The PDK used here is ASAP7 with modified .lib files: the timing, capacitance and power values were changed, while the .lef, .gds and wire RC files are unchanged. All results below are for the modified .lib, and differ from what the original PDK gives.

`src/rtl/pipe_pkg.sv`:
```
// Shared definitions for the MEM/WB pipeline stage: FSM encoding, widths,
// the error pattern returned on aborted loads and the write-back enable rule.
package pipe_pkg;

    localparam int WORD_W = 32;
    localparam int REG_W  = 5;
    localparam int CNT_W  = 4;

    localparam logic [REG_W-1:0]  REG_ZERO     = 5'd0;
    localparam logic [WORD_W-1:0] ERR_DATA_DEF = 32'hDEADBEEF;

    typedef enum logic {
        ST_IDLE   = 1'b0,
        ST_ACCESS = 1'b1
    } mem_state_e;

    // Register 0 is hard-wired, so a write to it is never a real write-back.
    function automatic logic wb_en(input logic regwr, input logic [REG_W-1:0] rw);
        return regwr & (rw != REG_ZERO);
    endfunction

endpackage

```
`src/rtl/dmem_timeout_cnt.sv`:
```
// Watchdog counter for outstanding data-memory accesses: clear, increment and
// terminal-count flag. State advances on the falling clock edge like the pipeline.
module dmem_timeout_cnt #(
    parameter int               CNT_W = 4,
    parameter logic [CNT_W-1:0] TERM  = {CNT_W{1'b1}}
) (
    input  logic clk,
    input  logic rst_n,
    input  logic clr_i,
    input  logic inc_i,
    output logic tc_o
);

    logic [CNT_W-1:0] cnt_q;
    logic [CNT_W-1:0] cnt_d;

    // Next count: clear wins, saturate at the terminal value.
    always_comb begin
        cnt_d = cnt_q;
        if (clr_i) begin
            cnt_d = {CNT_W{1'b0}};
        end else if (inc_i && (cnt_q != TERM)) begin
            cnt_d = cnt_q + {{(CNT_W-1){1'b0}}, 1'b1};
        end else begin
            cnt_d = cnt_q;
        end
    end

    // Count register.
    always_ff @(negedge clk or negedge rst_n) begin
        if (!rst_n) begin
            cnt_q <= {CNT_W{1'b0}};
        end else begin
            cnt_q <= cnt_d;
        end
    end

    assign tc_o = (cnt_q == TERM);

endmodule

```
`src/rtl/mem_wb_stage.sv`:
```
// MEM stage with data-memory req/ack handshake and the MEM/WB register.
// Define MEM_FWD_EN to add a registered WB->EXE forwarding copy (fwd_* outputs).
module mem_wb_stage
    import pipe_pkg::*;
#(
    parameter int                ADDR_W      = 10,
    parameter int                TIMEOUT_CYC = 15,
    parameter logic [WORD_W-1:0] ERR_DATA    = ERR_DATA_DEF
) (
    input  logic              clk,
    input  logic              rst_n,
    input  logic              run,
    input  logic              MEM_RegWr,
    input  logic              MEM_MemWr,
    input  logic              MEM_MemtoReg,
    input  logic [REG_W-1:0]  MEM_Rw,
    input  logic [WORD_W-1:0] MEM_Result,
    input  logic [WORD_W-1:0] MEM_busB,
    output logic              dmem_req,
    output logic              dmem_we,
    output logic [ADDR_W-1:0] dmem_addr,
    output logic [WORD_W-1:0] dmem_wdata,
    input  logic              dmem_ack,
    input  logic [WORD_W-1:0] dmem_rdata,
    output logic              stall,
    output logic              err,
    output logic              WB_RegWr,
    output logic [REG_W-1:0]  WB_Rw,
    output logic [WORD_W-1:0] WB_Data
`ifdef MEM_FWD_EN
    ,
    output logic              fwd_valid,
    output logic [REG_W-1:0]  fwd_rw,
    output logic [WORD_W-1:0] fwd_data
`endif
);

    mem_state_e state_q;
    logic       mem_op_s;
    logic       misalign_s;
    logic       cnt_clr_s;
    logic       cnt_tc_s;
    logic       done_s;

    assign mem_op_s   = MEM_MemWr | MEM_MemtoReg;
    assign misalign_s = (MEM_Result[1:0] != 2'b00);
    assign stall      = (state_q == ST_ACCESS) | ((state_q == ST_IDLE) & run & mem_op_s);
    assign done_s     = (state_q == ST_ACCESS) & (dmem_ack | cnt_tc_s);
    assign cnt_clr_s  = (state_q != ST_ACCESS) | dmem_ack | cnt_tc_s;

    dmem_timeout_cnt #(
        .CNT_W (CNT_W),
        .TERM  (CNT_W'(TIMEOUT_CYC))
    ) u_timeout (
        .clk   (clk),
        .rst_n (rst_n),
        .clr_i (cnt_clr_s),
        .inc_i (state_q == ST_ACCESS),
        .tc_o  (cnt_tc_s)
    );

    // Access FSM, memory request registers, sticky error and MEM/WB register.
    always_ff @(negedge clk or negedge rst_n) begin
        if (!rst_n) begin
            state_q    <= ST_IDLE;
            dmem_req   <= 1'b0;
            dmem_we    <= 1'b0;
            dmem_addr  <= {ADDR_W{1'b0}};
            dmem_wdata <= {WORD_W{1'b0}};
            err        <= 1'b0;
            WB_RegWr   <= 1'b0;
            WB_Rw      <= REG_ZERO;
            WB_Data    <= {WORD_W{1'b0}};
        end else begin
            case (state_q)
                ST_IDLE: begin
                    if (run && !mem_op_s) begin
                        WB_RegWr <= wb_en(MEM_RegWr, MEM_Rw);
                        WB_Rw    <= MEM_Rw;
                        WB_Data  <= MEM_Result;
                    end else if (run && misalign_s) begin
                        // Misaligned: never reaches memory; loads get the error pattern.
                        err   <= 1'b1;
                        WB_Rw <= MEM_Rw;
                        if (MEM_MemWr) begin
                            WB_RegWr <= 1'b0;
                        end else begin
                            WB_RegWr <= wb_en(MEM_RegWr, MEM_Rw);
                            WB_Data  <= ERR_DATA;
                        end
                    end else if (run) begin
                        dmem_req   <= 1'b1;
                        dmem_we    <= MEM_MemWr;
                        dmem_addr  <= MEM_Result[ADDR_W+1:2];
                        dmem_wdata <= MEM_busB;
                        WB_RegWr   <= 1'b0;
                        state_q    <= ST_ACCESS;
                    end
                end
                ST_ACCESS: begin
                    WB_RegWr <= 1'b0;
                    if (done_s) begin
                        dmem_req <= 1'b0;
                        state_q  <= ST_IDLE;
                        WB_Rw    <= MEM_Rw;
                        if (!dmem_ack) begin
                            err <= 1'b1;
                        end
                        // dmem_we still tells whether the held access is a store.
                        if (dmem_we) begin
                            WB_RegWr <= wb_en(MEM_RegWr & ~MEM_MemtoReg, MEM_Rw);
                            WB_Data  <= MEM_Result;
                        end else begin
                            WB_RegWr <= wb_en(MEM_RegWr, MEM_Rw);
                            WB_Data  <= dmem_ack ? dmem_rdata : ERR_DATA;
                        end
                    end
                end
                default: begin
                    state_q  <= ST_IDLE;
                    dmem_req <= 1'b0;
                    WB_RegWr <= 1'b0;
                end
            endcase
        end
    end

`ifdef MEM_FWD_EN
    // One-cycle delayed copy of the write-back bundle for the WB->EXE bypass.
    always_ff @(negedge clk or negedge rst_n) begin
        if (!rst_n) begin
            fwd_valid <= 1'b0;
            fwd_rw    <= REG_ZERO;
            fwd_data  <= {WORD_W{1'b0}};
        end else begin
            fwd_valid <= WB_RegWr;
            fwd_rw    <= WB_Rw;
            fwd_data  <= WB_Data;
        end
    end
`endif

endmodule

```
`config.mk`:
```
export PLATFORM = asap7
export DESIGN_NAME = mem_wb_stage
export DESIGN_NICKNAME = d
export VERILOG_FILES = /design/src/rtl/pipe_pkg.sv /design/src/rtl/dmem_timeout_cnt.sv /design/src/rtl/mem_wb_stage.sv
export SDC_FILE = /design/constraint.sdc
export NUM_CORES = 1
export LEC_CHECK = 0
export ABC_CLOCK_PERIOD_IN_PS = 710
export BUFFER_PORTS_ARGS = -buffer_cell BUFx4_ASAP7_75t_R
export CORE_UTILIZATION = 52
export CORNER = WC
export CTS_BUF_LIST = BUFx8_ASAP7_75t_R
export CTS_CLUSTER_DIAMETER = 40
export DETAILED_ROUTE_END_ITERATION = 7
export PLACE_DENSITY = 0.87
export SYNTH_ARGS = -nofsm -noshare
export SYNTH_HDL_FRONTEND = slang
export SYNTH_SLANG_ARGS = --single-unit
export WC_NLDM_LIB_FILES = /design/modified/asap7sc7p5t_AO_RVT_SS_nldm_211120.lib /design/modified/asap7sc7p5t_INVBUF_RVT_SS_nldm_220122.lib /design/modified/asap7sc7p5t_OA_RVT_SS_nldm_211120.lib /design/modified/asap7sc7p5t_SIMPLE_RVT_SS_nldm_211120.lib /design/modified/asap7sc7p5t_SEQ_RVT_SS_nldm_220123.lib
```
`constraint.sdc`:
```
# times in ps, capacitances in fF
create_clock -name clk -period 710 [get_ports clk]
set_clock_uncertainty 20 [all_clocks]
set_input_delay 0 -clock clk [delete_from_list [all_inputs] [get_ports clk]]
set_output_delay 0 -clock clk [all_outputs]
set_load 10 [all_outputs]
```
`asap7_excerpts/config.mk`:
```
# From asap7/config.mk (excerpt)
# A value set with ?= is a default, which the design's own settings replace.
export DONT_USE_CELLS          = *x1p*_ASAP7* *xp*_ASAP7*
export DONT_USE_CELLS          += SDF* ICG*
export PLACE_DENSITY ?= 0.60
export MIN_ROUTING_LAYER       ?= M2
export MIN_CLK_ROUTING_LAYER   ?= M4
export MAX_ROUTING_LAYER       ?= M7
```
`asap7_excerpts/tech.lef`:
```
# From asap7/lef/asap7_tech_1x_201209.lef (excerpt)
LAYER M1
  TYPE ROUTING ;
  DIRECTION VERTICAL ;
  PITCH 0.036 ;
  WIDTH 0.018 ;
END M1
LAYER M2
  TYPE ROUTING ;
  DIRECTION HORIZONTAL ;
  WIDTH 0.018 ;
  PITCH 0.045 0.036 ;
END M2
LAYER M3
  TYPE ROUTING ;
  DIRECTION VERTICAL ;
  PITCH 0.036 ;
  WIDTH 0.018 ;
END M3
LAYER M4
  TYPE ROUTING ;
  DIRECTION HORIZONTAL ;
  PITCH 0.048 ;
  WIDTH 0.024 ;
END M4
LAYER M5
  TYPE ROUTING ;
  DIRECTION VERTICAL ;
  PITCH 0.048 ;
  WIDTH 0.024 ;
END M5
LAYER M6
  TYPE ROUTING ;
  DIRECTION HORIZONTAL ;
  PITCH 0.064 ;
  WIDTH 0.032 ;
END M6
LAYER M7
  TYPE ROUTING ;
  DIRECTION VERTICAL ;
  PITCH 0.064 ;
  WIDTH 0.032 ;
  TYPE ROUTING ;
  DIRECTION VERTICAL ;
END M7
# From asap7/lef/asap7sc7p5t_28_R_1x_220121a.lef (excerpt)
SITE asap7sc7p5t
  CLASS CORE ;
  SIZE 0.054 BY 0.270 ;
END asap7sc7p5t
```
`asap7_excerpts/setRC.tcl`:
```
# From asap7/setRC.tcl (excerpt)
# Resistance in kohm and capacitance in fF, per um of wire. Final timing uses extracted values instead.
set_layer_rc -layer M2 -resistance 4.62311E-02 -capacitance 1.84542E-01
set_layer_rc -layer M3 -resistance 3.63251E-02 -capacitance 1.53955E-01
set_layer_rc -layer M4 -resistance 2.03083E-02 -capacitance 1.89434E-01
set_layer_rc -layer M5 -resistance 1.93005E-02 -capacitance 1.71593E-01
set_layer_rc -layer M6 -resistance 1.18619E-02 -capacitance 1.76146E-01
set_layer_rc -layer M7 -resistance 1.25311E-02 -capacitance 1.47030E-01
set_wire_rc -signal -resistance 3.23151E-02 -capacitance 1.73323E-01
set_wire_rc -clock -resistance 5.13971E-02 -capacitance 1.44549E-01
```
`asap7_excerpts/modified/cells.lib`:
```
/* modified .lib (not the original values) */
/* Excerpt of the modified library that the flow read. Cells: for some kinds of gate, the type with
   the most total area after synthesis of the first run. The tables are samples, cut to their first
   index points. All files have the units and conditions of the first. Other cells, attributes and
   tables are omitted. */
/* /design/modified/asap7sc7p5t_AO_RVT_SS_nldm_211120.lib (modified) */
library (asap7sc7p5t_AO_RVT_SS_nldm_211120) {
  delay_model : table_lookup;
  capacitive_load_unit (1,ff);
  leakage_power_unit : "1pW";
  time_unit : "1ps";
  voltage_unit : "1V";
  nom_voltage : 0.63;
  lu_table_template (delay_template_7x7_x1) {
    variable_1 : input_net_transition;
    variable_2 : total_output_net_capacitance;
  }
  cell (AO21x2_ASAP7_75t_R) {
    area : 0.10206;
    leakage_power () {
      value : 2978.42;
    }
    pin (Y) {
      direction : output;
      function : "(A1 * A2) + (B)";
      max_capacitance : 92.16;
      timing () {
        related_pin : "A1";
        timing_sense : positive_unate;
        timing_type : combinational;
        cell_rise (delay_template_7x7_x1) {
          index_1 ("5, 10");
          index_2 ("1.44, 2.88");
          values ( \
            "38.367, 45.9029", \
            "40.0855, 47.6184" \
          );
        }
      }
    }
    pin (A1) {
      direction : input;
      capacitance : 0.448009;
    }
    pin (A2) {
      direction : input;
      capacitance : 0.460827;
    }
    pin (B) {
      direction : input;
      capacitance : 0.461351;
    }
  }
}
/* /design/modified/asap7sc7p5t_INVBUF_RVT_SS_nldm_220122.lib (modified) */
library (asap7sc7p5t_INVBUF_RVT_SS_nldm_211120) {
  lu_table_template (delay_template_7x7_x1) {
    variable_1 : input_net_transition;
    variable_2 : total_output_net_capacitance;
  }
  power_lut_template (power_template_7x7_x1) {
    variable_1 : input_transition_time;
    variable_2 : total_output_net_capacitance;
  }
  cell (BUFx2_ASAP7_75t_R) {
    area : 0.0729;
    leakage_power () {
      value : 2904.29;
    }
    pin (Y) {
      direction : output;
      function : "A";
      max_capacitance : 92.16;
      timing () {
        related_pin : "A";
        timing_sense : positive_unate;
        timing_type : combinational;
        cell_rise (delay_template_7x7_x1) {
          index_1 ("5, 10, 20");
          index_2 ("1.44, 2.88, 5.76");
          values ( \
            "45.6413, 55.548, 73.6133", \
            "49.1889, 59.1399, 77.0193", \
            "55.9074, 65.7686, 83.8506" \
          );
        }
      }
    }
    pin (A) {
      direction : input;
      capacitance : 0.42546;
    }
  }
  cell (INVx1_ASAP7_75t_R) {
    area : 0.04374;
    leakage_power () {
      value : 721.301;
    }
    pin (Y) {
      direction : output;
      function : "!A";
      max_capacitance : 46.08;
      timing () {
        related_pin : "A";
        timing_sense : negative_unate;
        timing_type : combinational;
        cell_rise (delay_template_7x7_x1) {
          index_1 ("5, 10");
          index_2 ("0.72, 1.44");
          values ( \
            "14.3079, 21.0576", \
            "16.8559, 23.6521" \
          );
        }
      }
      internal_power () {
        related_pin : "A";
        rise_power (power_template_7x7_x1) {
          index_1 ("5, 10");
          index_2 ("0.72, 1.44, 2.88");
          values ( \
            "0.120807, 0.122672, 0.123997", \
            "0.117353, 0.120012, 0.121574" \
          );
        }
      }
    }
    pin (A) {
      direction : input;
      capacitance : 0.572978;
    }
  }
}
/* /design/modified/asap7sc7p5t_OA_RVT_SS_nldm_211120.lib (modified) */
library (asap7sc7p5t_OA_RVT_SS_nldm_211120) {
  lu_table_template (delay_template_7x7_x1) {
    variable_1 : input_net_transition;
    variable_2 : total_output_net_capacitance;
  }
  power_lut_template (power_template_7x7_x1) {
    variable_1 : input_transition_time;
    variable_2 : total_output_net_capacitance;
  }
  cell (OA21x2_ASAP7_75t_R) {
    area : 0.10206;
    leakage_power () {
      value : 2345.94;
    }
    pin (Y) {
      direction : output;
      function : "(A1 * B) + (A2 * B)";
      max_capacitance : 92.16;
      timing () {
        related_pin : "A1";
        timing_sense : positive_unate;
        timing_type : combinational;
        cell_rise (delay_template_7x7_x1) {
          index_1 ("5, 10, 20");
          index_2 ("1.44, 2.88, 5.76");
          values ( \
            "42.8802, 51.1193, 65.4998", \
            "45.0543, 53.3048, 67.69", \
            "49.9566, 58.1677, 72.5638" \
          );
        }
      }
      internal_power () {
        related_pin : "B";
        when : "(!A1 * A2)";
        rise_power (power_template_7x7_x1) {
          index_1 ("5, 10, 20");
          index_2 ("1.44, 2.88");
          values ( \
            "0.112876, 0.117835", \
            "0.111297, 0.116081", \
            "0.10863, 0.112962" \
          );
        }
      }
    }
    pin (A1) {
      direction : input;
      capacitance : 0.502745;
    }
    pin (A2) {
      direction : input;
      capacitance : 0.532066;
    }
    pin (B) {
      direction : input;
      capacitance : 0.520976;
    }
  }
}
/* /design/modified/asap7sc7p5t_SIMPLE_RVT_SS_nldm_211120.lib (modified) */
library (asap7sc7p5t_SIMPLE_RVT_SS_nldm_211120) {
  lu_table_template (delay_template_7x7_x1) {
    variable_1 : input_net_transition;
    variable_2 : total_output_net_capacitance;
  }
  cell (AND3x1_ASAP7_75t_R) {
    area : 0.08748;
    leakage_power () {
      value : 1749.05;
    }
    pin (Y) {
      direction : output;
      function : "(A * B * C)";
      max_capacitance : 46.08;
      timing () {
        related_pin : "A";
        timing_sense : positive_unate;
        timing_type : combinational;
        cell_rise (delay_template_7x7_x1) {
          index_1 ("5, 10, 20");
          index_2 ("0.72, 1.44, 2.88");
          values ( \
            "33.0103, 39.0153, 49.4332", \
            "34.2563, 40.2259, 50.6736", \
            "37.1125, 43.0997, 53.54" \
          );
        }
      }
    }
    pin (A) {
      direction : input;
      capacitance : 0.570615;
    }
    pin (B) {
      direction : input;
      capacitance : 0.531578;
    }
    pin (C) {
      direction : input;
      capacitance : 0.530757;
    }
  }
  cell (NAND2x1_ASAP7_75t_R) {
    area : 0.08748;
    leakage_power () {
      value : 764.925;
    }
    pin (Y) {
      direction : output;
      function : "(!A) + (!B)";
      max_capacitance : 46.08;
      timing () {
        related_pin : "A";
        timing_sense : negative_unate;
        timing_type : combinational;
        cell_rise (delay_template_7x7_x1) {
          index_1 ("5, 10");
          index_2 ("0.72, 1.44");
          values ( \
            "24.003, 31.614", \
            "26.6395, 34.3159" \
          );
        }
      }
    }
    pin (A) {
      direction : input;
      capacitance : 0.897152;
    }
    pin (B) {
      direction : input;
      capacitance : 0.896711;
    }
  }
  cell (NOR2x1_ASAP7_75t_R) {
    area : 0.08748;
    leakage_power () {
      value : 1677.14;
    }
    pin (Y) {
      direction : output;
      function : "(!A * !B)";
      max_capacitance : 46.08;
      timing () {
        related_pin : "A";
        timing_sense : negative_unate;
        timing_type : combinational;
        cell_rise (delay_template_7x7_x1) {
          index_1 ("5, 10");
          index_2 ("0.72, 1.44");
          values ( \
            "20.4987, 27.3344", \
            "22.8979, 29.7843" \
          );
        }
      }
    }
    pin (A) {
      direction : input;
      capacitance : 0.949607;
    }
    pin (B) {
      direction : input;
      capacitance : 0.965211;
    }
  }
  cell (OR2x2_ASAP7_75t_R) {
    area : 0.08748;
    leakage_power () {
      value : 1743.62;
    }
    pin (Y) {
      direction : output;
      function : "(A) + (B)";
      max_capacitance : 92.16;
      timing () {
        related_pin : "A";
        timing_sense : positive_unate;
        timing_type : combinational;
        cell_rise (delay_template_7x7_x1) {
          index_1 ("5, 10, 20");
          index_2 ("1.44, 2.88, 5.76");
          values ( \
            "27.0348, 32.5339, 42.4869", \
            "28.9864, 34.4803, 44.4646", \
            "32.6842, 38.1639, 48.1242" \
          );
        }
      }
    }
    pin (A) {
      direction : input;
      capacitance : 0.529798;
    }
    pin (B) {
      direction : input;
      capacitance : 0.54524;
    }
  }
  cell (TIEHIx1_ASAP7_75t_R) {
    area : 0.04374;
    leakage_power () {
      value : 1.18495;
    }
    pin (H) {
      direction : output;
      function : "1";
    }
  }
  cell (XOR2x2_ASAP7_75t_R) {
    area : 0.16038;
    leakage_power () {
      value : 2501.56;
    }
    pin (Y) {
      direction : output;
      function : "(A * !B) + (!A * B)";
      max_capacitance : 92.16;
      timing () {
        related_pin : "A";
        timing_sense : positive_unate;
        timing_type : combinational;
        when : "!B";
        cell_rise (delay_template_7x7_x1) {
          index_1 ("5, 10, 20");
          index_2 ("1.44, 2.88");
          values ( \
            "57.342, 67.9407", \
            "59.8704, 70.4465", \
            "64.226, 74.8018" \
          );
        }
      }
    }
    pin (A) {
      direction : input;
      capacitance : 0.635441;
    }
    pin (B) {
      direction : input;
      capacitance : 0.675867;
    }
  }
}
/* /design/modified/asap7sc7p5t_SEQ_RVT_SS_nldm_220123.lib (modified) */
library (asap7sc7p5t_SEQ_RVT_SS_nldm_220123) {
  lu_table_template (delay_template_7x7) {
    variable_1 : input_net_transition;
    variable_2 : total_output_net_capacitance;
  }
  power_lut_template (passive_power_template_7x1) {
    variable_1 : input_transition_time;
  }
  cell (DFFASRHQNx1_ASAP7_75t_R) {
    area : 0.37908;
    leakage_power () {
      value : 3243.56;
    }
    pin (QN) {
      direction : output;
      function : "IQN";
      max_capacitance : 46.08;
      timing () {
        related_pin : "CLK";
        timing_sense : non_unate;
        timing_type : rising_edge;
        cell_rise (delay_template_7x7) {
          index_1 ("5, 10, 20");
          index_2 ("0.72, 1.44");
          values ( \
            "122.166, 135.338", \
            "125.15, 138.346", \
            "131.174, 144.382" \
          );
        }
      }
    }
    pin (CLK) {
      direction : input;
      capacitance : 0.386244;
      internal_power () {
        when : "(!D * !RESETN * !SETN * !QN)";
        rise_power (passive_power_template_7x1) {
          index_1 ("5, 10");
          values ( \
            "0.244108, 0.2423" \
          );
        }
      }
    }
    pin (D) {
      direction : input;
      capacitance : 0.469752;
    }
    pin (RESETN) {
      direction : input;
      capacitance : 0.626582;
    }
    pin (SETN) {
      direction : input;
      capacitance : 0.913505;
    }
    ff (IQN,IQNN) {
      clear : "!SETN";
      clocked_on : "CLK";
      next_state : "!D";
      preset : "!RESETN";
    }
  }
}
```
The following results are with the modified .lib, not the original.
## Word-level counts from Yosys, hierarchy flattened

Cells that the tools add are included.

| storage, ports and cells | value |
|---|---|
| bits in registers | 88 |
| input port bits | 108 |
| output and inout bits | 84 |
| logic and storage cells | 84 |

| operators by class | value |
|---|---|
| $add $sub $neg | 1 |
| equality and inequality tests | 11 |
| muxes and demuxes | 35 |
| bitwise logic cells | 15 |
| reduce and logical (&&, ||, !) cells | 12 |

Operators with widths:

| operator | number |
|---|---|
| two-way mux 32 bit | 6 |
| case mux 32 bit (2 select lines) | 1 |
| two-way mux 1 bit | 18 |
| two-way mux 5 bit | 3 |
| AND reduction 4 bit | 3 |
| case mux 5 bit (2 select lines) | 1 |
| two-way mux 4 bit | 2 |
| inequality test 2 bit, second input constant | 4 |
| case mux 1 bit (2 select lines) | 4 |
| AND 1 bit | 6 |
| bitwise OR 1 bit | 5 |
| nonzero test 5 bit | 1 |
| adder 4 x 1 -> 4 bit, second input constant | 1 |
| equality test 4 bit, second input constant | 1 |
| inequality test 2 x 1 -> 1 bit, second input constant | 2 |
| inequality test 4 x 2 -> 1 bit, second input constant | 1 |
| inequality test 4 bit, second input constant | 1 |
| NOT 1 bit | 4 |
| nonzero test 2 bit | 2 |
| logical AND 1 bit | 3 |
| inequality test 3 x 1 -> 1 bit, second input constant | 1 |
| inequality test 3 x 2 -> 1 bit, second input constant | 1 |
| AND reduction 3 bit | 1 |
| AND reduction 2 bit | 1 |
| zero test 1 bit | 1 |

## Logic depth before layout (Yosys ltp)

Gate-level depths: netlist of the first run.

| logic depth | value |
|---|---|
| depth in word-level cells | 6 |
| mapped depth | 7 |
| gate-level depth less buffers | 4 |

## Modules after synthesis

A second synthesis of the first run with hierarchy kept.

| unflattened totals | value |
|---|---|
| cells, all modules | 500 |
| area total of the unflattened synthesis | 69.649 µm² |

By module, submodules not included:

| module | times used | cells an instance | area each (µm²) | seq. area each (µm²) |
|---|---|---|---|---|
| mem_wb_stage | 1 | 477 | 66.324 | 31.843 |
| dmem_timeout_cnt | 1 | 23 | 3.324 | 1.516 |

## The excerpt's cells in the synthesized netlist of the first run

Instances and area:

| cell | number | area of all instances (µm²) |
|---|---|---|
| DFFASRHQNx1 | 88 | 33.359 |
| OA21x2 | 52 | 5.307 |
| INVx1 | 89 | 3.893 |
| OR2x2 | 42 | 3.674 |
| AO21x2 | 23 | 2.347 |
| BUFx2 | 14 | 1.021 |
| AND3x1 | 8 | 0.700 |
| NAND2x1 | 8 | 0.700 |
| NOR2x1 | 2 | 0.175 |
| XOR2x2 | 1 | 0.160 |
| TIEHIx1 | 1 | 0.044 |
| other types (20) | 90 | 11.518 |
| total | 418 | 62.898 |

The following results are with the modified .lib, not the original.
==> results of run 1 <==
[metal layers]
layer	GRT usage (%)	vias up	part of all wire (%)
M1	-	2240	-
M2	31.2	3476	24
M3	34.5	1123	50
M4	8.45	237	18
M5	7.88	2	7.8
M6	0	0	0
M7	0	-	0
[final timing paths]
kind                                startpoint             end  slack (ps)
worst max-delay path            dmem_wdata[13]  dmem_wdata[13]        -201
worst min-delay path                     rst_n     WB_Data[29]         108
worst max register to register         state_q     WB_Data[25]         -55
worst min register to register     WB_Data[30]     WB_Data[30]         158
max in group asynchronous                rst_n  dmem_wdata[14]         344
min in group clk                   WB_Data[30]     WB_Data[30]         158
[worst max-delay path: cells and delay by family (launching register included)]
family | cells | cell delay [ps]
buf+inv | 2 | 132
flops | 1 | 184
[cells in the mapped netlist (2+ instances only)]
library cell	count
OR4x2	2
AO21x2	23
AND2x2	6
NOR2x1	2
AO21x1	10
AND3x1	8
OA222x2	24
INVx1	89
AO32x1	9
DFFASRHQNx1	88
OR3x1	9
OA21x2	52
OR2x2	42
AO22x1	8
NAND2x1	8
BUFx3	3
BUFx6f	7
BUFx4f	2
BUFx2	14
[power groups by stage]
stage	Clock [uW]	Combinational [uW]	Sequential (uW)
floorplan	19.3	151	161
global placement	19.3	201	161
detailed placement	19.3	202	162
CTS	123	243	163
global route	146	282	166
finish	139	278	165
[state kept, by name, summed over array words and instances, names as in the netlist]
name	cells
WB_Data	32
dmem_wdata	32
dmem_addr	10
WB_Rw	5
u_timeout.cnt_q	4
WB_RegWr	1
dmem_req	1
dmem_we	1
err	1
state_q	1
[cell type report]
cell class	instances	area share, %
inverters	88	4.46
flip-flops and latches	88	29.4
clock buffers	9	1.39
well taps	80	2.06
multi-input cells	213	20.5
tie cells	88	3.39
clock inverters	95	3.88
repair buffers	307	34.9
[metrics by stage]
step / total power [uW] / utilization, % / setup TNS, ps / std cells
2_1_floorplan: 332 / - / -1922 / 505
3_3_place_gp: 381 / 76.5 / -8894 / 788
3_5_place_dp: 383 / 76.5 / -9369 / 788
4_1_cts: 529 / 90.3 / -12092 / 923
5_1_grt: 594 / 95.8 / -15861 / 968
6_report: 582 / 95.8 / -14774 / 968
[cell families (layout without fill, tap and decap cells)]
| group | count (synthesis) | in the layout | synth area share (%) |
|---|---|---|---|
| AOI/OAI and AO/OA | 131 | 131 | 24.6 |
| buffers and inverters | 116 | 499 | 10.4 |
| DFF | 88 | 88 | 53.0 |
| and+or+nand+nor | 81 | 81 | 11.6 |
| other | 1 | 88 | 0.0695 |
| xor gates and xnor gates | 1 | 1 | 0.255 |
[timing repair]
item | CTS | global route
gates cloned | 0 | 3
setup endpoints to repair | 84 | 106
pin swaps | 0 | 1
setup buffers | 32 | 43
resized for setup | 263 | 35
==> results.yml, run 1 <==
outcome:
  outcome: "finished, violations left"
  failed_checks: "setup timing"
clock_tree:
  cts_tree: "done"
  ctsHoldBuffers: 0
  cts_buffer_depth: 2
  h-tree-depth: 3
  clk_pin_slew_ps: 47
  cts_made_buffers: 9
  clkSinkCount: 88
  insertion_delay_ps: 211
  cts-root-buf: "BUFx8"
route:
  route.m3.wl_mm: 1.42
  m2Wirelength_um: 682
  drtAntennaViolNets: 0
  drt_iter0_markers: 160
  wl_m4_um: 525
  drc: 0
  firstDrtPassIters: 4
  vias_per_cell: 7.31
  routed_wirelength_mm: 2.85
  num_vias: 7078
  avgRoutedWirePerCell_um: 2.94
logic_synthesis:
  synth-main-ff-cell: "DFFASRHQNx1"
  syn_area_um2: 62.9
  yosysWarnings: 1
  seq_area_frac_synth_pct: 53.0
  ys_types: 31
  synthTopCellsByArea: "DFFASRHQNx1, OA21x2, OA222x2, INVx1, OR2x2"
  ys_ff_latch: 88
  synth_top_area_cell: "DFFASRHQNx1"
  synthCells: 418
  avgSynthCellArea_um2: 0.150
  ys_async_sr_fraction_pct: 100
  synth.top_cell.area_share_pct: 53.0
global_route:
  grt_pass1_wl_mm: 3.43
  grt_pass1_vias: 6356
  grt_max_degree: 40
  grt_overflow_total: 0
  grtUsageTotal_pct: 16.6
placement:
  dp_slack_ps: -149
  hpwl_mm: 1.28
  portBuffers: 191
  place_area_um2: 90.6
  gp_congestion: 0.566
setup_path:
  crit_type: "register to primary output"
  slowest_stage: "DFFASRHQNx1"
  cp_max_fo: 2
  rr_worst_depth: 6
  cp-start-kind: "register"
  critPathArrivalTime_ps: 891
  end_kind: "primary output"
  required_ps: 690
  critPathMaxStageDelay_ps: 184
  crit_path_cell_trace: "INVx2, BUFx6f"
floorplanning:
  fp-row-count: 40
  initial_utilization_pct: 53.1
  io_pins: 192
  die_x_um: 13.0
  fp.dieH_um: 13.0
  core_area_um2: 118
  die_area_um2: 169
sta:
  slew_headroom_pct: 25.8
  final-hold-violation-count: 0
  setup_slack_ps: -201
  setup_viol_count_final: 117
  whs_ps: 108
  grt_setup_unrepaired: "yes"
  slew_viol_final: 0
  worst_slew_pin_slew_ps: 238
final_layout:
  syn_to_final_growth_pct: 80.4
  drive_gt1_share_pct: 63.3
  final_cell_mix: "BUFx4, BUFx3, INVx1, DFFASRHQNx1, TIEHIx1"
  nNetsFinal: 991
  antenna_cells: 0
  stdcell_area_um2: 113
  register_area_um2: 33.4
  final_common_cell: "BUFx4"
  fillers: 223
  multiInputGateArea_um2: 23.3
power_and_ir_drop:
  ir_drop_v: 0.00411
  leakagePower_uw: 1.81
  combPwrFrac_pct: 47.7
  power_density_nw_per_um2: 5130
  p_int_uw: 320
  p_seq_share_pct: 28.4
  p_switching_uw: 260
  power_frac_clock_pct: 23.9
  switching_share_pct: 44.7
flow_run:
  maxCapViolCount: 0
hold_path:
  hold_class: "primary input to asynchronous set/reset pin"
(Power assumes the default switching activity.)
==> run 2: changes to the inputs <==
Settings changed: ABC_CLOCK_PERIOD_IN_PS 710 to 1170, CAP_MARGIN set to 20, CORE_UTILIZATION 52 to 55, PLACE_DENSITY 0.87 to 0.91, TNS_END_PERCENT set to 100.
Clock period 710 ps to 1170 ps, I/O delays scaled along.
The following results are with the modified .lib, not the original.
==> run 2 against run 1 <==
Net effect:
- the run now ends clean
- flip-flop and latch count unchanged
- non-clock buffer count shrank 103
- sequential share of layout area is 6.5 points higher
- hold slack improved by 15 ps
- clock power is 48% lower
- power is 50% lower
- largest cell class is now flip-flops and latches
- critical path depth unchanged
- sequential power is 41% lower
==> results.yml, run 2 (synthesis results as in run 1) <==
floorplanning:
  fp.dieH_um: 12.7
  io_pins: 192
  initial_utilization_pct: 56.1
  die_x_um: 12.7
  core_area_um2: 112
  die_area_um2: 161
  fp-row-count: 39
clock_tree:
  cts_buffer_depth: 2
  insertion_delay_ps: 204
  cts_made_buffers: 9
  cts-root-buf: "BUFx8"
  cts_tree: "done"
  clkSinkCount: 88
  ctsHoldBuffers: 0
  h-tree-depth: 3
  postCtsSetupBuffers: 0
  cts_resized: 1
  clk_pin_slew_ps: 32
setup_path:
  rr_worst_depth: 6
  critPathArrivalTime_ps: 1133
  critPathMaxStageDelay_ps: 172
  required_ps: 1150
  cp_max_fo: 3
  worst-path-stages: 2
  crit_family: "buffers and inverters"
  crit_path_cell_trace: "INVx1, BUFx4f"
  slowest_stage: "DFFASRHQNx1"
  crit_type: "register to primary output"
  end_kind: "primary output"
  cp-start-kind: "register"
  cp_num_buf_inv: 2
global_route:
  grt_pass1_wl_mm: 2.60
  grt_pass1_vias: 5653
  grt_max_degree: 63
  grt_overflow_total: 0
  grtUsageTotal_pct: 12.3
route:
  avgRoutedWirePerCell_um: 1.86
  firstDrtPassIters: 4
  drt_iter0_markers: 83
  routed_wirelength_mm: 1.60
  drc: 0
  drtAntennaViolNets: 0
  vias_per_cell: 6.37
  num_vias: 5490
final_layout:
  antenna_cells: 0
  fillers: 499
  stdcell_area_um2: 93.0
  final_cell_mix: "BUFx4, INVx1, DFFASRHQNx1, TIEHIx1, OA21x2"
  drive_gt1_share_pct: 47.6
  utilization_pct: 83.1
  syn_to_final_growth_pct: 47.9
  final_common_cell: "BUFx4"
  nNetsFinal: 888
  largest_registers: "WB_Data x32, dmem_wdata x32, dmem_addr x10"
flow_run:
  maxCapViolCount: 0
power_and_ir_drop:
  ir_drop_v: 0.00191
  power_density_nw_per_um2: 3110
  leakagePower_uw: 1.13
hold_path:
  hold_class: "register to register"
  min_path_cells: 1
sta:
  slew_headroom_pct: 18.0
  setup_viol_count_final: 0
  final-hold-violation-count: 0
  slew_viol_final: 0
  grt_setup_unrepaired: "no"
  worst_slew_pin_slew_ps: 262
  fin_setup_tns_ps: 0
placement:
  portBuffers: 191
  gp_congestion: 0.585
  place_area_um2: 87.2
  hpwl_mm: 1.19
outcome:
  outcome: "completed"
[run 2: worst paths after layout]
| kind | slack, ps | endpoint | start |
|---|---|---|---|
| worst max-delay path | 17 | dmem_we | dmem_we |
| worst min-delay path | 123 | err | err |
| worst max register to register | 406 | WB_Data[5] | state_q |
| worst min register to register | 123 | err | err |
| max in group asynchronous | 504 | dmem_wdata[13] | rst_n |
| min in group asynchronous | 370 | WB_Data[26] | rst_n |
[run 2: worst reg2reg max path: stages (launching register included)]
cell         delay (ps)
DFFASRHQNx1         146
BUFx3                92
INVx1               102
NAND2x1              87
BUFx3               126
OA222x2             101
AO21x2               37
[run 2: per-layer routing]
metal,GRT usage (%),routed length [um],up-vias
M7,0,0,-
M6,0,0,0
M5,5.73,91,0
M4,8.54,261,130
M3,23.2,749,518
M2,24.0,499,2809
M1,-,-,2033
[run 2: where the power goes]
part | internal (uW) | switching [uW] | leakage, uW
clock network | 29.9 | 41.7 | 0.0833
logic | 39.9 | 79.9 | 0.861
registers | 92.0 | 4.44 | 0.181
total | 162 | 126 | 1.13
[run 2: cell type report]
cell class                 instances  area [um2]  area share [%]
clock buffer                       9        1.57            1.69
clock inverter                    94        4.26            4.58
inverter                          88        3.88            4.17
multi-input combinational        213        23.0            24.7
sequential                        88        33.4            35.9
tap                               78        2.27            2.44
tie                               88        3.85            4.14
timing repair buffer             204        20.9            22.4
[run 2: metrics by stage]
stage	std cells	hold slack [ps]	power (uW)	setup slack, ps
3_3_place_gp	760	117	229	43.2
6_report	862	123	289	17.4
3_5_place_dp	760	118	230	31.3
4_1_cts	862	120	289	19.4
5_1_grt	862	123	300	1.48
2_1_floorplan	505	111	200	129
==> run 3: changes to the inputs <==
==> constraint.sdc (replaced) <==
# times in ps, capacitances in fF
create_clock -name clk -period 1170 [get_ports clk]
set_clock_uncertainty 20 [all_clocks]
set_input_delay 117 -clock clk [delete_from_list [all_inputs] [get_ports clk]]
set_output_delay 117 -clock clk [all_outputs]
set_load 10 [all_outputs]
The following results are with the modified .lib, not the original.
==> run 3 against run 2 <==
Net effect:
- the run now fails in global routing (5_1_grt)
- synthesized area unchanged
- synthesized cell count unchanged
==> results.yml, run 3 <==
outcome:
  outcome: "did not finish"
  failing_step: "global routing (5_1_grt)"
  error_line: "[ERROR DPL-0038] Utilization greater than 100%, impossible to legalize"
floorplanning:
  initial_utilization_pct: 56.1
  fp.dieH_um: 12.7
  die_x_um: 12.7
  io_pins: 192
  fp-row-count: 39
logic_synthesis:
  ys_async_sr_fraction_pct: 100
  synth.most_common_cell: "INVx1"
  ys_types: 31
  yosysWarnings: 1
  synth-main-ff-cell: "DFFASRHQNx1"
  synth_top_area_cell: "DFFASRHQNx1"
  synthTopCellsByCount: "INVx1, DFFASRHQNx1, OA21x2"
  synthCells: 418
  seq_area_frac_synth_pct: 53.0
  ys_ff_latch: 88
  avgSynthCellArea_um2: 0.150
  synthTopCellsByArea: "DFFASRHQNx1, OA21x2, OA222x2, INVx1, OR2x2"
  syn_area_um2: 62.9
  synth.top_cell.area_share_pct: 53.0
clock_tree:
  ctsHoldBuffers: 0
  h-tree-depth: 3
  clkSinkCount: 88
  cts-root-buf: "BUFx8"
  cts_buffer_depth: 2
  cts_made_buffers: 9
placement:
  place_inst: 774
  hpwl_mm: 1.23
  place_area_um2: 88.9
  gp_congestion: 0.568
  portBuffers: 191
sta:
  worstEndpointGrtRepair: "stall"
  endpoint_type: "output port"
global_route:
  grt_max_degree: 51
-- run 3: repair_timing --
| action | CTS |
|---|---|
| gates cloned | 0 |
| endpoints found under the setup margin | 84 |
| resized for setup | 261 |
| setup buffers | 37 |
-- run 3: kinds of logic after synthesis --
group                     Yosys count  synth area share, %
other                               1               0.0695
and+or+nand+nor                    81                 11.6
AOI/OAI and AO/OA                 131                 24.6
DFF                                88                 53.0
buffers and inverters             116                 10.4
xor gates and xnor gates            1                0.255
-- run 3: stage by stage --
stage               util, %  hold slack [ps]  worst slack [ps]
CTS                    94.3              151             -64.4
detailed placement     79.4              122             -44.2
global placement       79.4              117             -36.3
floorplan                 -              111              12.0
==> run 4: changes to the inputs <==
Settings changed: CORE_UTILIZATION 55 to 40, CTS_BUF_LIST BUFx8_ASAP7_75t_R to unset, CTS_CLUSTER_DIAMETER 40 to unset, PLACE_DENSITY 0.91 to unset, PLACE_DENSITY_LB_ADDON set to 0.15.
The following results are with the modified .lib, not the original.
==> run 4 against run 3 <==
Net effect:
- the flow now finishes, with violations (setup timing)
==> results.yml, run 4 (synthesis results as in run 1) <==
placement:
  portBuffers: 191
  dp_slack_ps: -57.1
  place_inst: 793
  hpwl_mm: 1.24
  gp_congestion: 0.581
sta:
  fin_setup_tns_ps: -5782
  setup_viol_count_final: 84
  whs_ps: 147
  final-hold-violation-count: 0
  grt_setup_unrepaired: "yes"
  slew_viol_final: 0
  slew_headroom_pct: 23.6
  worst_slew_pin_slew_ps: 245
  setup_slack_ps: -100
clock_tree:
  clkSinkCount: 88
  cts_tree: "done"
  cts_buffer_depth: 2
  cts-root-buf: "BUFx4"
  insertion_delay_ps: 241
  clk_pin_slew_ps: 39
  cts_made_buffers: 9
  h-tree-depth: 3
global_route:
  grt_pass1_vias: 6007
  grt_pass1_wl_mm: 2.70
  grt_overflow_total: 0
  grt_max_degree: 56
  grtUsageTotal_pct: 10.0
setup_path:
  end_kind: "primary output"
  critPathArrivalTime_ps: 1133
  crit_type: "register to primary output"
  cp-start-kind: "register"
  required_ps: 1033
  cp_max_fo: 2
power_and_ir_drop:
  ir_drop_v: 0.000817
  power_density_nw_per_um2: 2920
  leakagePower_uw: 1.66
final_layout:
  utilization_pct: 70.4
  final_cell_mix: "BUFx4, INVx1, DFFASRHQNx1, TIEHIx1, INVx2"
  drive_gt1_share_pct: 61.5
  fin_cells: 954
  nNetsFinal: 965
  syn_to_final_growth_pct: 73.4
  final_common_cell: "BUFx4"
  antenna_cells: 0
  largest_registers: "WB_Data x32, dmem_wdata x32, dmem_addr x10"
route:
  num_vias: 5850
  wl_m4_um: 238
  avgRoutedWirePerCell_um: 1.83
  m2Wirelength_um: 571
  drt_iter0_markers: 123
  drtAntennaViolNets: 0
  drc: 0
  firstDrtPassIters: 4
  route.m3.wl_um: 814
  vias_per_cell: 6.13
  routed_wirelength_mm: 1.75
floorplanning:
  io_pins: 192
  fp.dieH_um: 14.5
  die_x_um: 14.5
  initial_utilization_pct: 40.6
  die_area_um2: 211
  fp-row-count: 46
  core_area_um2: 155
outcome:
  failed_checks: "setup timing"
  outcome: "finished, violations left"
flow_run:
  maxCapViolCount: 0
hold_path:
  hold_class: "register to register"
==> run 4: worst max-delay path: stages, from the launching register on <==
cell and delay (ps):
DFFASRHQNx1 157, OA21x2 64, INVx2 27, BUFx12f 62
==> run 4: per-layer routing <==
| layer | vias up | global-route usage (%) | part of all wire, % |
|---|---|---|---|
| M2 | 3039 | 19.9 | 33 |
| M7 | - | 0 | 0 |
| M5 | 0 | 5.79 | 6.9 |
| M4 | 144 | 5.54 | 14 |
| M1 | 2188 | - | - |
| M6 | 0 | 0 | 0 |
| M3 | 479 | 18.6 | 47 |
==> run 4: what timing repair did <==
action	in CTS	in global routing
setup buffers	33	25
endpoints found under the hold margin	0	0
setup endpoints to repair	84	84
hold buffers	0	0
gates resized for setup	259	24
==> run 4: layout make-up <==
class                      count  area [um2]
timing repair buffer         281        35.9
multi-input combinational    213        23.0
inverter                      88        5.06
tie                           88        3.85
fill                         820        45.9
sequential                    88        33.4
tap                           92        2.68
clock inverter                95        4.29
clock buffer                   9       0.919
==> run 4: path summary, 6_finish.rpt <==
| kind | end | cells after the start | from | slack, ps |
|---|---|---|---|---|
| min in group asynchronous | WB_Data[22] | 1 | rst_n | 444 |
| min reg2reg | u_timeout.cnt_q[3] | 2 | u_timeout.cnt_q[3] | 147 |
| max reg2reg | WB_Data[16] | 6 | state_q | 427 |
| max | stall | 3 | state_q | -100 |
| max in group asynchronous | WB_Data[16] | 2 | rst_n | 450 |
| min | u_timeout.cnt_q[3] | 2 | u_timeout.cnt_q[3] | 147 |
==> run 4: per-stage QoR <==
step	power, uW	instance area [um2]
final	319	109
after global routing	332	109
after CTS	310	105
after detailed placement	232	90.0
after global placement	231	90.0
after floorplan	200	66.7
==> run 4: power by group <==
group / switching, uW / total, uW / leakage (uW) / internal [uW]
sequential: 6.86 / 98.7 / 0.181 / 91.7
clock: 40.5 / 65.3 / 0.0604 / 24.7
combinational: 87.9 / 155 / 1.42 / 65.4
total: 135 / 319 / 1.66 / 182
